<file path="config.mk">
export PLATFORM = ihp-sg13g2
export DESIGN_NAME = serial_alu_flat
export DESIGN_NICKNAME = d
export VERILOG_FILES = /design/src/rtl/serial_alu_pkg.sv /design/src/rtl/serial_alu_if.sv /design/src/rtl/alu_bit_slice.sv /design/src/rtl/serial_alu.sv /design/src/flat_wrapper.sv
export SDC_FILE = /design/constraint.sdc
export NUM_CORES = 1
export LEC_CHECK = 0
export BUFFER_PORTS_ARGS = -buffer_cell sg13g2_buf_2
export CAP_MARGIN = 5
export CELL_PAD_IN_SITES_DETAIL_PLACEMENT = 0
export CELL_PAD_IN_SITES_GLOBAL_PLACEMENT = 1
export CORE_MARGIN = 22
export CORE_UTILIZATION = 44
export CTS_CLUSTER_SIZE = 7
export DETAILED_ROUTE_END_ITERATION = 10
export GPL_TIMING_DRIVEN = 0
export PLACE_DENSITY_LB_ADDON = 0.1
export SLEW_MARGIN = 20
export SYNTH_ARGS = -nofsm -noshare
export SYNTH_HDL_FRONTEND = slang
export SYNTH_SLANG_ARGS = --single-unit
</file>
<file path="constraint.sdc">
create_clock -name clk -period 1.19 [get_ports clk]
set_input_delay 0.119 -clock clk [delete_from_list [all_inputs] [get_ports clk]]
set_output_delay 0.119 -clock clk [all_outputs]
set_load 0.1 [all_outputs]
</file>
<file path="src/rtl/serial_alu_pkg.sv">
// Shared definitions for the bit-serial ALU: opcodes, FSM states and opcode helpers.
package serial_alu_pkg;

    localparam logic [2:0] OP_ADD  = 3'b000;
    localparam logic [2:0] OP_SUB  = 3'b001;
    localparam logic [2:0] OP_RSUB = 3'b010;
    localparam logic [2:0] OP_OR   = 3'b011;
    localparam logic [2:0] OP_AND  = 3'b100;
    localparam logic [2:0] OP_ANDN = 3'b101;
    localparam logic [2:0] OP_XOR  = 3'b110;
    localparam logic [2:0] OP_XNOR = 3'b111;

    typedef enum logic [1:0] {
        IDLE,
        SHIFT,
        DONE
    } state_e;

    // Subtractions are formed as x + ~y + 1, so they start with carry 1.
    function automatic logic init_carry(input logic [2:0] op);
        return (op == OP_SUB) || (op == OP_RSUB);
    endfunction

    function automatic logic is_arith(input logic [2:0] op);
        return (op == OP_ADD) || (op == OP_SUB) || (op == OP_RSUB);
    endfunction

endpackage

</file>
<file path="src/rtl/serial_alu_if.sv">
// Request/response bundle of the bit-serial ALU.
// zero/ovf exist only when SERIAL_ALU_FLAGS_EN is defined.
interface serial_alu_if #(
    parameter int unsigned WIDTH = 8
);
    logic             in_valid;
    logic             in_ready;
    logic [2:0]       oper;
    logic [WIDTH-1:0] a;
    logic [WIDTH-1:0] b;
    logic             out_valid;
    logic             out_ready;
    logic [WIDTH-1:0] result;
    logic             c_out;
    logic             busy;
`ifdef SERIAL_ALU_FLAGS_EN
    logic             zero;
    logic             ovf;

    modport master (
        output in_valid, oper, a, b, out_ready,
        input  in_ready, out_valid, result, c_out, busy, zero, ovf
    );

    modport slave (
        input  in_valid, oper, a, b, out_ready,
        output in_ready, out_valid, result, c_out, busy, zero, ovf
    );
`else
    modport master (
        output in_valid, oper, a, b, out_ready,
        input  in_ready, out_valid, result, c_out, busy
    );

    modport slave (
        input  in_valid, oper, a, b, out_ready,
        output in_ready, out_valid, result, c_out, busy
    );
`endif
endinterface

</file>
<file path="src/rtl/alu_bit_slice.sv">
// Combinational 1-bit ALU slice; logic opcodes force carry-out to 0.
module alu_bit_slice
    import serial_alu_pkg::*;
(
    input  logic [2:0] oper,
    input  logic       a,
    input  logic       b,
    input  logic       c_in,
    output logic       sum,
    output logic       c_out
);
    logic ax;
    logic bx;

    // Per-bit opcode decode; subtractions invert one operand into a full adder.
    always_comb begin
        ax    = a;
        bx    = b;
        sum   = 1'b0;
        c_out = 1'b0;
        case (oper)
            OP_ADD, OP_SUB, OP_RSUB: begin
                if (oper == OP_SUB)  bx = ~b;
                if (oper == OP_RSUB) ax = ~a;
                sum   = ax ^ bx ^ c_in;
                c_out = (ax & bx) | (ax & c_in) | (bx & c_in);
            end
            OP_OR:   sum = a | b;
            OP_AND:  sum = a & b;
            OP_ANDN: sum = ~a & b;
            OP_XOR:  sum = a ^ b;
            OP_XNOR: sum = ~(a ^ b);
            default: sum = 1'b0;
        endcase
    end
endmodule

</file>
<file path="src/rtl/serial_alu.sv">
// Bit-serial ALU controller: accepts an operand pair, walks a 1-bit slice LSB-first for
// WIDTH cycles and returns the assembled word plus final carry.
// Optional zero/ovf flags are built when SERIAL_ALU_FLAGS_EN is defined.
module serial_alu
    import serial_alu_pkg::*;
#(
    parameter int unsigned WIDTH = 8
) (
    input  logic        clk,
    input  logic        rst_n,
    serial_alu_if.slave bus
);
    localparam int unsigned     CNT_W = $clog2(WIDTH);
    localparam logic [CNT_W-1:0] LAST = CNT_W'(WIDTH - 1);

    state_e           state_q;
    logic [WIDTH-1:0] a_q;
    logic [WIDTH-1:0] b_q;
    logic [2:0]       oper_q;
    logic             carry_q;
    logic [CNT_W-1:0] cnt_q;
    logic [WIDTH-1:0] res_q;
    logic             c_out_q;
    logic             in_ready_q;
    logic             out_valid_q;
    logic             busy_q;
    logic             slice_sum;
    logic             slice_cout;
    logic [WIDTH-1:0] res_next;

    alu_bit_slice u_slice (
        .oper  (oper_q),
        .a     (a_q[0]),
        .b     (b_q[0]),
        .c_in  (carry_q),
        .sum   (slice_sum),
        .c_out (slice_cout)
    );

    // Sum bits enter at the MSB so the word is aligned after WIDTH shifts.
    always_comb begin
        res_next = {slice_sum, res_q[WIDTH-1:1]};
    end

`ifdef SERIAL_ALU_FLAGS_EN
    logic zero_q;
    logic ovf_q;

    // Flags are captured on the MSB step, alongside the last result bit.
    always_ff @(posedge clk or negedge rst_n) begin
        if (!rst_n) begin
            zero_q <= 1'b0;
            ovf_q  <= 1'b0;
        end else if (state_q == SHIFT && cnt_q == LAST) begin
            zero_q <= (res_next == '0);
            ovf_q  <= is_arith(oper_q) & (carry_q ^ slice_cout);
        end
    end

    assign bus.zero = zero_q;
    assign bus.ovf  = ovf_q;
`endif

    // Control FSM with registered handshake outputs and the serial datapath.
    always_ff @(posedge clk or negedge rst_n) begin
        if (!rst_n) begin
            state_q     <= IDLE;
            a_q         <= '0;
            b_q         <= '0;
            oper_q      <= OP_ADD;
            carry_q     <= 1'b0;
            cnt_q       <= '0;
            res_q       <= '0;
            c_out_q     <= 1'b0;
            in_ready_q  <= 1'b0;
            out_valid_q <= 1'b0;
            busy_q      <= 1'b0;
        end else begin
            unique case (state_q)
                IDLE: begin
                    in_ready_q <= 1'b1;
                    if (in_ready_q && bus.in_valid) begin
                        a_q        <= bus.a;
                        b_q        <= bus.b;
                        oper_q     <= bus.oper;
                        carry_q    <= init_carry(bus.oper);
                        cnt_q      <= '0;
                        in_ready_q <= 1'b0;
                        busy_q     <= 1'b1;
                        state_q    <= SHIFT;
                    end
                end
                SHIFT: begin
                    a_q     <= a_q >> 1;
                    b_q     <= b_q >> 1;
                    res_q   <= res_next;
                    carry_q <= slice_cout;
                    cnt_q   <= cnt_q + CNT_W'(1);
                    if (cnt_q == LAST) begin
                        c_out_q     <= slice_cout;
                        out_valid_q <= 1'b1;
                        state_q     <= DONE;
                    end
                end
                DONE: begin
                    if (bus.out_ready) begin
                        out_valid_q <= 1'b0;
                        busy_q      <= 1'b0;
                        in_ready_q  <= 1'b1;
                        state_q     <= IDLE;
                    end
                end
                default: state_q <= IDLE;
            endcase
        end
    end

    assign bus.in_ready  = in_ready_q;
    assign bus.out_valid = out_valid_q;
    assign bus.result    = res_q;
    assign bus.c_out     = c_out_q;
    assign bus.busy      = busy_q;
endmodule

</file>
<file path="src/flat_wrapper.sv">
// flat-port wrapper written by rule: the top's interface ports become plain ports
module serial_alu_flat import serial_alu_pkg::*;
#(
    parameter int unsigned WIDTH = 8
)
  (clk, rst_n, bus_in_valid, bus_oper, bus_a, bus_b, bus_out_ready, bus_in_ready, bus_out_valid, bus_result, bus_c_out, bus_busy);
  serial_alu_if #(.WIDTH(WIDTH)) bus_i ();
  input  logic clk;
  input  logic rst_n;
  input wire logic [$bits(bus_i.in_valid)-1:0] bus_in_valid;
  input wire logic [$bits(bus_i.oper)-1:0] bus_oper;
  input wire logic [$bits(bus_i.a)-1:0] bus_a;
  input wire logic [$bits(bus_i.b)-1:0] bus_b;
  input wire logic [$bits(bus_i.out_ready)-1:0] bus_out_ready;
  output wire logic [$bits(bus_i.in_ready)-1:0] bus_in_ready;
  output wire logic [$bits(bus_i.out_valid)-1:0] bus_out_valid;
  output wire logic [$bits(bus_i.result)-1:0] bus_result;
  output wire logic [$bits(bus_i.c_out)-1:0] bus_c_out;
  output wire logic [$bits(bus_i.busy)-1:0] bus_busy;
  assign bus_i.in_valid = bus_in_valid;
  assign bus_i.oper = bus_oper;
  assign bus_i.a = bus_a;
  assign bus_i.b = bus_b;
  assign bus_i.out_ready = bus_out_ready;
  assign bus_in_ready = bus_i.in_ready;
  assign bus_out_valid = bus_i.out_valid;
  assign bus_result = bus_i.result;
  assign bus_c_out = bus_i.c_out;
  assign bus_busy = bus_i.busy;
  serial_alu #(.WIDTH(WIDTH)) u_core (.clk(clk), .rst_n(rst_n), .bus(bus_i));
endmodule
</file>
==> flow_summary.ini, run 1 <==
[pwr]
p_per_area_nw_per_um2 = 1490
power.leakage_uw = 0.225
vdd_drop_max_v = 0.0135

[timing]
worstMarginPinSlew_ns = 0.250
max_freq_mhz = 880
final.setup_skew_ns = 0.00474
rsz0062_at_grt = false
fin_crit_sh_pct = 95.5
drv_fanout = 0
finalSetupViolations = 0
period_minus_slack_ns = 1.14
fin_tns_setup_ns = 0
hold_violations = 0
slew_headroom_pct = 90.0
slew_violations = 0
fin_ws_ns = 0.0532

[clock_tree]
clkTransAtPathRegs_ns = 0.04
clk_latency_ns = 0.22
cts_tree = built
cts-buffers-inserted = 9
htree_num_levels = 3
cts-root-buf = buf_4
clock_sinks = 37
cts_buffer_depth = 2
hold_buffers = 0

[setup_path]
cp-end-kind = flip-flop
crit_buf_inv = 3
arrival_ns = 1.23
crit_start = u_core.b_q[0]
slowest_delay_ns = 0.20
crit_fanout = 8
r2r-end = u_core.bus.result[7]
cp-start-kind = flip-flop
slowest_stage = or4_1
worstPathRequired_ns = 1.28
rr_startpoint = u_core.b_q[0]
critical_path.top_delay_family = buffers and inverters
r2r_slack_ns = 0.05
critPathKind = reg2reg
ff2ff_path_depth = 8
crit_chain = buf_8 -> buf_2 -> xor2_1 -> buf_1 -> a22oi_1 -> nor2_1 -> or4_1 -> o21ai_1

[global_route]
grt_max_degree = 9
antenna_found_initial = 0
grt_usage_pct = 5.27
grt_overflow = 0
grt_pass1_vias = 1585
grt_pass1_wl_mm = 9.98

[layout]
syn_to_final_growth_pct = 18.1
antenna_cells = 0
nets = 281
drive_gt1_share_pct = 22.8

[detailed_routing]
dr_wl_metal4_um = 74
vias = 1474
routedWlPerCell_um = 24.3
routed_wl_mm = 6.30
wl_metal3_mm = 2.54
viasPerCell = 5.69
drt_first_iter_violations = 87
antenna_left = 0
route.detailed.drc = 0
drtPass1Iterations = 4
metal2_length_mm = 3.69

[placement]
io_buffers = 34
dp_hpwl_mm = 4.77
post-place-ws_ns = -0.0156
routabilityCongestion = 0.505

[logic_synthesis]
ys_seq_elements = 37
synth_nets = 216
synth_area_um2 = 3350
synth.top_cells.by_count = a21oi_1 (37), dfrbpq_1 (37), nor2_1 (21), nand2_1 (15)
synth_top_area_share_pct = 54.2
syn_avg_cell_area_um2 = 17.3
yosys.area.top_type = dfrbpq_1
yosysWarnings = 1
yosysSeqAreaShare_pct = 54.2
yosysUniqueCellTypes = 26
syn_inst = 193
synth-main-ff-cell = dfrbpq_1
netlist_top_cells_area = dfrbpq_1 (54%), a21oi_1 (10%), nor2_1 (4.6%)

[hold_path]
min_path_type = in2reg
min_to = u_core.oper_q[2]
whs_path_depth = 3
hold_start = bus_oper[2]

[die]
num_io_pins = 35
tap_cells = 0
die_h_um = 131
rows = 22
core_um2 = 7220
initial_core_util_pct = 46.3
fp.dieW_um = 131
die-area_um2 = 17200

[outcome]
status = complete, no violations

[run]
max_cap_violations = 0
-- kinds of logic (layout without fill, tap and decap cells) --
kind of cell              after synthesis  after routing  share of synthesized area, %
and+or+nand+nor                        69             69                          17.2
AOI/OAI and AO/OA                      58             58                          16.2
DFF                                    37             37                          54.2
buffers and inverters                  17             83                          6.18
muxes                                   9              9                          4.94
xor gates and xnor gates                3              3                          1.30
-- what timing repair did --
| action | CTS | global route |
|---|---|---|
| setup endpoints to repair | 5 | 1 |
| setup buffers | 1 | 2 |
| resized for setup | 0 | 3 |
| hold endpoints to repair | 0 | 0 |
| pin swaps | 1 | 1 |
-- registers in the layout, summed over array words and instances (netlist names) --
register	count
u_core.a_q	8
u_core.b_q	8
u_core.bus.busy	1
u_core.bus.c_out	1
u_core.bus.in_ready	1
u_core.bus.out_valid	1
u_core.bus.result	8
u_core.carry_q	1
u_core.cnt_q	3
u_core.oper_q	3
u_core.state_q	2
-- placed cells by master (no fill, tap or decap) --
cell / n
nand2b_1: 3
nand2_1: 15
or3_1: 1
a21oi_1: 37
mux2_1: 8
dfrbpq_1: 37
buf_2: 40
a22oi_1: 5
nand3_1: 1
nor2_2: 1
and2_1: 14
or4_1: 1
nor2_1: 21
inv_1: 7
buf_1: 19
xor2_1: 2
buf_8: 3
buf_4: 14
a21o_1: 2
o21ai_1: 14
nor3_1: 2
nand3b_1: 1
or2_1: 3
xnor2_1: 1
mux2_2: 1
nor2b_1: 6
-- worst max-delay path by stage --
stage | endpoint | slack [ns] | cells past startpoint
after floorplan | u_core.oper_q[1] | 0.03 | 4
after global placement | u_core.a_q[5] | 0.15 | 5
after detailed placement | u_core.b_q[6] | -0.02 | 6
after CTS | u_core.bus.result[7] | 0.007 | 7
after global routing | u_core.b_q[6] | 0.0009 | 6
final | u_core.bus.result[7] | 0.05 | 8
-- cell type report --
type | instances | area (um^2)
buffer | 13 | 185
multi-input combinational | 139 | 1330
fill | 423 | 3270
clock buffer | 9 | 131
clock inverter | 3 | 16.3
timing repair buffer | 54 | 459
sequential | 37 | 1810
inverter | 4 | 21.8
-- metrics by stage --
step / instance area (um^2) / hold WS, ns / total power [uW] / std cells / util (%)
after global routing: 3950 / 0.0517 / 6210 / 259 / 54.7
after CTS: 3930 / 0.0553 / 5870 / 257 / 54.4
after global placement: 3650 / 0.275 / 5110 / 227 / 50.6
final: 3950 / 0.0691 / 5870 / 259 / 54.7
after floorplan: 3350 / 0.215 / 4660 / 193 / -
after detailed placement: 3780 / 0.285 / 5280 / 244 / 52.3
-- layer usage --
layer / part of all wire, % / global-route usage, % / up-vias
Metal5: 0 / 0 / -
Metal4: 1.2 / 0 / 0
Metal1: - / - / 819
Metal2: 59 / 14.2 / 636
Metal3: 40 / 7.68 / 19
-- power by group --
part | internal (uW) | switching, uW
Clock | 285 | 287
Sequential | 2510 | 236
Combinational | 1010 | 1540
Total | 3800 | 2070
-- tightest hold or removal path, stage by stage --
cell and delay (ns):
buf_2 0.06, nand2_1 0.04, o21ai_1 0.04
(Power assumes the default switching activity.)
==> inputs of run 2 (changes only) <==
--- a/config.mk
+++ b/config.mk
@@ -7,10 +7,10 @@
 export LEC_CHECK = 0
 export BUFFER_PORTS_ARGS = -buffer_cell sg13g2_buf_2
 export CAP_MARGIN = 5
-export CELL_PAD_IN_SITES_DETAIL_PLACEMENT = 0
-export CELL_PAD_IN_SITES_GLOBAL_PLACEMENT = 1
+export CELL_PAD_IN_SITES_DETAIL_PLACEMENT = 2
+export CELL_PAD_IN_SITES_GLOBAL_PLACEMENT = 2
 export CORE_MARGIN = 22
-export CORE_UTILIZATION = 44
+export CORE_UTILIZATION = 37
 export CTS_CLUSTER_SIZE = 7
 export DETAILED_ROUTE_END_ITERATION = 10
 export GPL_TIMING_DRIVEN = 0
==> flow_summary.ini, run 2 (synthesized netlist as in run 1, its figures left out) <==
[detailed_routing]
routedWlPerCell_um = 30.0
drt_first_iter_violations = 78
dr_wl_metal4_um = 42
route.detailed.drc = 0
antenna_left = 0
routed_wl_mm = 7.71
wl_metal3_mm = 2.96
viasPerCell = 5.98
drtPass1Iterations = 4
routed.top_layer = Metal4
metal2_length_mm = 4.71
vias = 1536

[timing]
period_minus_slack_ns = 1.12
fin_crit_sh_pct = 94.2
finalSetupViolations = 0
rsz0062_at_grt = false
final.setup_skew_ns = 0.00339
hold_slack_ns = 0.0594
slew_headroom_pct = 90.3
hold_violations = 0
max_freq_mhz = 892
worstMarginPinSlew_ns = 0.244
slew_violations = 0
drv_fanout = 0

[placement]
io_buffers = 34
routabilityCongestion = 0.491
dp_hpwl_mm = 5.88
place_area_um2 = 3780

[pwr]
vdd_drop_max_v = 0.0125
power.leakage_uw = 0.301
p_per_area_nw_per_um2 = 1520

[clock_tree]
clkTransAtPathRegs_ns = 0.04
cts_tree = built
cts_buffer_depth = 2
clock_sinks = 37
cts-root-buf = buf_4
hold_buffers = 0
cts-buffers-inserted = 9
htree_num_levels = 3
clk_latency_ns = 0.23

[layout]
antenna_cells = 0
syn_to_final_growth_pct = 18.7
stdcell_area_um2 = 3970
nets = 279
mostFrequentLayoutCell = buf_2
final_util_pct = 46.3
drive_gt1_share_pct = 26.8
fillers = 568
layout_common_cells = buf_2 (44), a21oi_1 (37), dfrbpq_1 (36)

[die]
rows = 24
num_io_pins = 35
initial_core_util_pct = 39.0
die_h_um = 139
die-area_um2 = 19300
fp.dieW_um = 139
tap_cells = 0
core_um2 = 8580

[global_route]
antenna_found_initial = 0
grt_max_degree = 9
grt_overflow = 0
grt_usage_pct = 5.83
grt_pass1_vias = 1730
grt_pass1_wl_mm = 12.2

[setup_path]
crit_chain = buf_8 -> buf_4 -> xor2_1 -> or2_1 -> a21oi_1 -> or4_1 -> o21ai_1
cp-start-kind = flip-flop
crit_fanout = 8
critPathKind = reg2reg
arrival_ns = 1.21
cp-end-kind = flip-flop
worstPathRequired_ns = 1.28
slowest_stage = dfrbpq_1
slowest_delay_ns = 0.19

[run]
max_cap_violations = 0

[hold_path]
min_path_type = in2reg

[outcome]
status = complete, no violations
## run 2: cell types whose count changed in the layout (fill, tap and decap cells not counted), moves of 2 or more
cell     delta
buf_2       +4
nor2b_2     +2
buf_1       -8
buf_4       +2
nor2b_1     -2
## run 2: final cells by class
type,count,area [um^2],share of cell area (%)
Inverter,4,21.8,0.548
Sequential cell,37,1810,45.7
Timing Repair Buffer,52,466,11.7
Clock buffer,9,131,3.29
Multi-Input combinational cell,139,1340,33.7
Clock inverter,3,16.3,0.411
Buffer,13,185,4.66
## run 2: metrics by stage
stage / TNS (ns) / instances / power, uW / setup slack [ns]
3_3_place_gp: 0 / 227 / 5150 / 0.149
2_1_floorplan: 0 / 193 / 4660 / 0.0268
6_report: 0 / 257 / 6040 / 0.0691
3_5_place_dp: -0.0772 / 244 / 5390 / -0.0267
4_1_cts: 0 / 257 / 6040 / 0.0219
5_1_grt: 0 / 257 / 6400 / 0.00175
## run 2: worst paths after layout
| path | from | to | cells past startpoint | slack [ns] |
|---|---|---|---|---|
| min reg2reg | u_core.bus.out_valid | u_core.bus.out_valid | 2 | 0.31 |
| max reg2reg | u_core.oper_q[1] | u_core.bus.result[7] | 7 | 0.07 |
| min in group asynchronous | rst_n | u_core.b_q[4] | 2 | 0.22 |
| min | bus_oper[2] | u_core.oper_q[2] | 3 | 0.06 |
| max in group asynchronous | rst_n | u_core.bus.result[1] | 4 | 0.39 |
| max | u_core.oper_q[1] | u_core.bus.result[7] | 7 | 0.07 |
## run 2: per-layer routing
layer	vias to the layer above	track usage [%]
Metal1	812	-
Metal4	0	0
Metal2	715	16.4
Metal3	9	8.01
Metal5	-	0
## run 2: report_power, final
| part | internal (uW) | total [uW] | switching, uW |
|---|---|---|---|
| Combinational | 1040 | 2680 | 1640 |
| Clock | 285 | 594 | 309 |
| Sequential | 2520 | 2770 | 250 |
## run 2: worst max-delay path: cells and delay by family (launching register included)
| kind | cells | cell delay (ns) |
|---|---|---|
| AO/OA/AOI/OAI | 2 | 0.18 |
| XOR/XNOR | 1 | 0.15 |
| buffers and inverters | 2 | 0.17 |
| AND/OR/NAND/NOR | 2 | 0.28 |
| flip-flops | 1 | 0.19 |
## run 2: repair_timing
item	CTS	global route
gates resized for setup	3	12
pin swaps	2	2
setup buffers	1	0
setup endpoints to repair	7	19
==> inputs of run 3 (changes only) <==
--- a/config.mk
+++ b/config.mk
@@ -10,7 +10,7 @@
 export CELL_PAD_IN_SITES_DETAIL_PLACEMENT = 2
 export CELL_PAD_IN_SITES_GLOBAL_PLACEMENT = 2
 export CORE_MARGIN = 22
-export CORE_UTILIZATION = 37
+export CORE_UTILIZATION = 40
 export CTS_CLUSTER_SIZE = 7
 export DETAILED_ROUTE_END_ITERATION = 10
 export GPL_TIMING_DRIVEN = 0
==> constraint.sdc (replaced) <==
create_clock -name clk -period 1.34 [get_ports clk]
set_input_delay 0.134 -clock clk [delete_from_list [all_inputs] [get_ports clk]]
set_output_delay 0.134 -clock clk [all_outputs]
set_load 0.1 [all_outputs]
==> flow_summary.ini, run 3 (synthesized netlist as in run 1, its figures left out) <==
[global_route]
grt_usage_pct = 6.02
grt_pass1_wl_mm = 11.8
grt_max_degree = 9
grt_overflow = 0
antenna_found_initial = 0
grt_pass1_vias = 1754

[timing]
slew_violations = 0
fin_tns_setup_ns = 0
period_minus_slack_ns = 1.20
fin_crit_sh_pct = 89.2
rsz0062_at_grt = false
hold_violations = 0
drv_fanout = 0
final.setup_skew_ns = 0.00615
max_freq_mhz = 837
slew_headroom_pct = 90.3
worstMarginPinSlew_ns = 0.242
finalSetupViolations = 0

[placement]
dp_hpwl_mm = 5.89
routabilityCongestion = 0.474
io_buffers = 34
place_area_um2 = 3780

[hold_path]
hold_start = bus_oper[2]
min_path_type = in2reg

[detailed_routing]
drtPass1Iterations = 4
drt_first_iter_violations = 80
routed_wl_mm = 7.40
viasPerCell = 5.91
vias = 1518
routedWlPerCell_um = 28.8
antenna_left = 0
route.detailed.drc = 0

[pwr]
power.leakage_uw = 0.284
p_per_area_nw_per_um2 = 1340
vdd_drop_max_v = 0.00629

[clock_tree]
hold_buffers = 0
cts_tree = built
clock_sinks = 37
clk_latency_ns = 0.22
htree_num_levels = 3
cts-root-buf = buf_4
cts-buffers-inserted = 9
clkTransAtPathRegs_ns = 0.05
cts_buffer_depth = 2

[outcome]
status = complete, no violations

[setup_path]
cp-start-kind = flip-flop
slowest_delay_ns = 0.21
r2r_slack_ns = 0.14
crit_fanout = 8
crit_buf_inv = 2
slowest_stage = xor2_1
rr_startpoint = u_core.oper_q[1]
crit_chain = buf_8 -> buf_1 -> xor2_1 -> or2_1 -> a21oi_1 -> or4_1 -> o21ai_1
arrival_ns = 1.29
critPathKind = reg2reg
critical_path.top_delay_family = simple AND/OR/NAND/NOR gates
cp-end-kind = flip-flop
crit_start = u_core.oper_q[1]
worstPathRequired_ns = 1.44

[die]
num_io_pins = 35
initial_core_util_pct = 40.4
core_um2 = 8270
die_h_um = 135
die-area_um2 = 18300
rows = 24
fp.dieW_um = 135
tap_cells = 0

[layout]
nets = 279
syn_to_final_growth_pct = 17.5
stdcell_area_um2 = 3930
drive_gt1_share_pct = 21.8
fillers = 549
antenna_cells = 0
final_util_pct = 47.5
layout_common_cells = buf_2 (37), a21oi_1 (37), dfrbpq_1 (37)

[run]
max_cap_violations = 0
==> run 3: cell count changes in the layout (fill, tap and decap cells not counted) <==
| cell | delta |
|---|---|
| buf_1 | +9 |
| buf_2 | -7 |
| buf_4 | -2 |
| dfrbpq_1 | +1 |
| dfrbpq_2 | -1 |
| nor2_1 | +1 |
| nor2_2 | -1 |
| nor2b_1 | +2 |
| nor2b_2 | -2 |
==> run 3: worst paths after layout <==
| path | to | cells past startpoint |
|---|---|---|
| setup / recovery | u_core.bus.result[7] | 7 |
| hold / removal | u_core.oper_q[2] | 3 |
| setup reg to reg | u_core.bus.result[7] | 7 |
| hold reg to reg | u_core.bus.c_out | 2 |
| max in group asynchronous | u_core.a_q[7] | 3 |
| min in group asynchronous | u_core.bus.result[7] | 2 |
==> run 3: repair_timing <==
item,CTS,global route
gates resized for setup,0,0
endpoints found under the setup margin,0,5
setup buffers,0,1
==> run 3: area by class of cell <==
class	count	area, um^2	share of cell area (%)
Clock inverter	3	16.3	0.415
Inverter	4	21.8	0.554
Buffer	13	185	4.71
Multi-Input combinational cell	139	1330	33.7
Sequential cell	37	1810	46.1
Timing Repair Buffer	52	439	11.2
Clock buffer	9	131	3.32
==> run 3: through the flow <==
stage,power [uW],worst slack (ns),std cells,hold WS [ns]
2_1_floorplan,4140,0.177,193,0.230
6_report,5260,0.145,257,0.0845
4_1_cts,5300,0.0543,256,0.0783
5_1_grt,5560,0.0473,257,0.0825
3_5_place_dp,4780,0.107,244,0.296
3_3_place_gp,4570,0.289,227,0.276
==> run 3: power breakdown <==
group	switching (uW)	internal (uW)	total (uW)
Sequential	214	2230	2450
Clock	259	253	512
Combinational	1430	867	2300
Total	1900	3350	5260
==> run 3: per-layer routing <==
metal,vias up,GRT usage (%),part of all wire [%],wire length (um)
Metal5,-,0,0,0
Metal4,0,0,0.36,27
Metal3,4,8.20,40,2920
Metal2,697,17.1,60,4450
Metal1,817,-,-,-
==> run 3: tightest hold or removal path: stages <==
cell and delay [ns]:
buf_2 0.07, nand2_1 0.03, o21ai_1 0.04
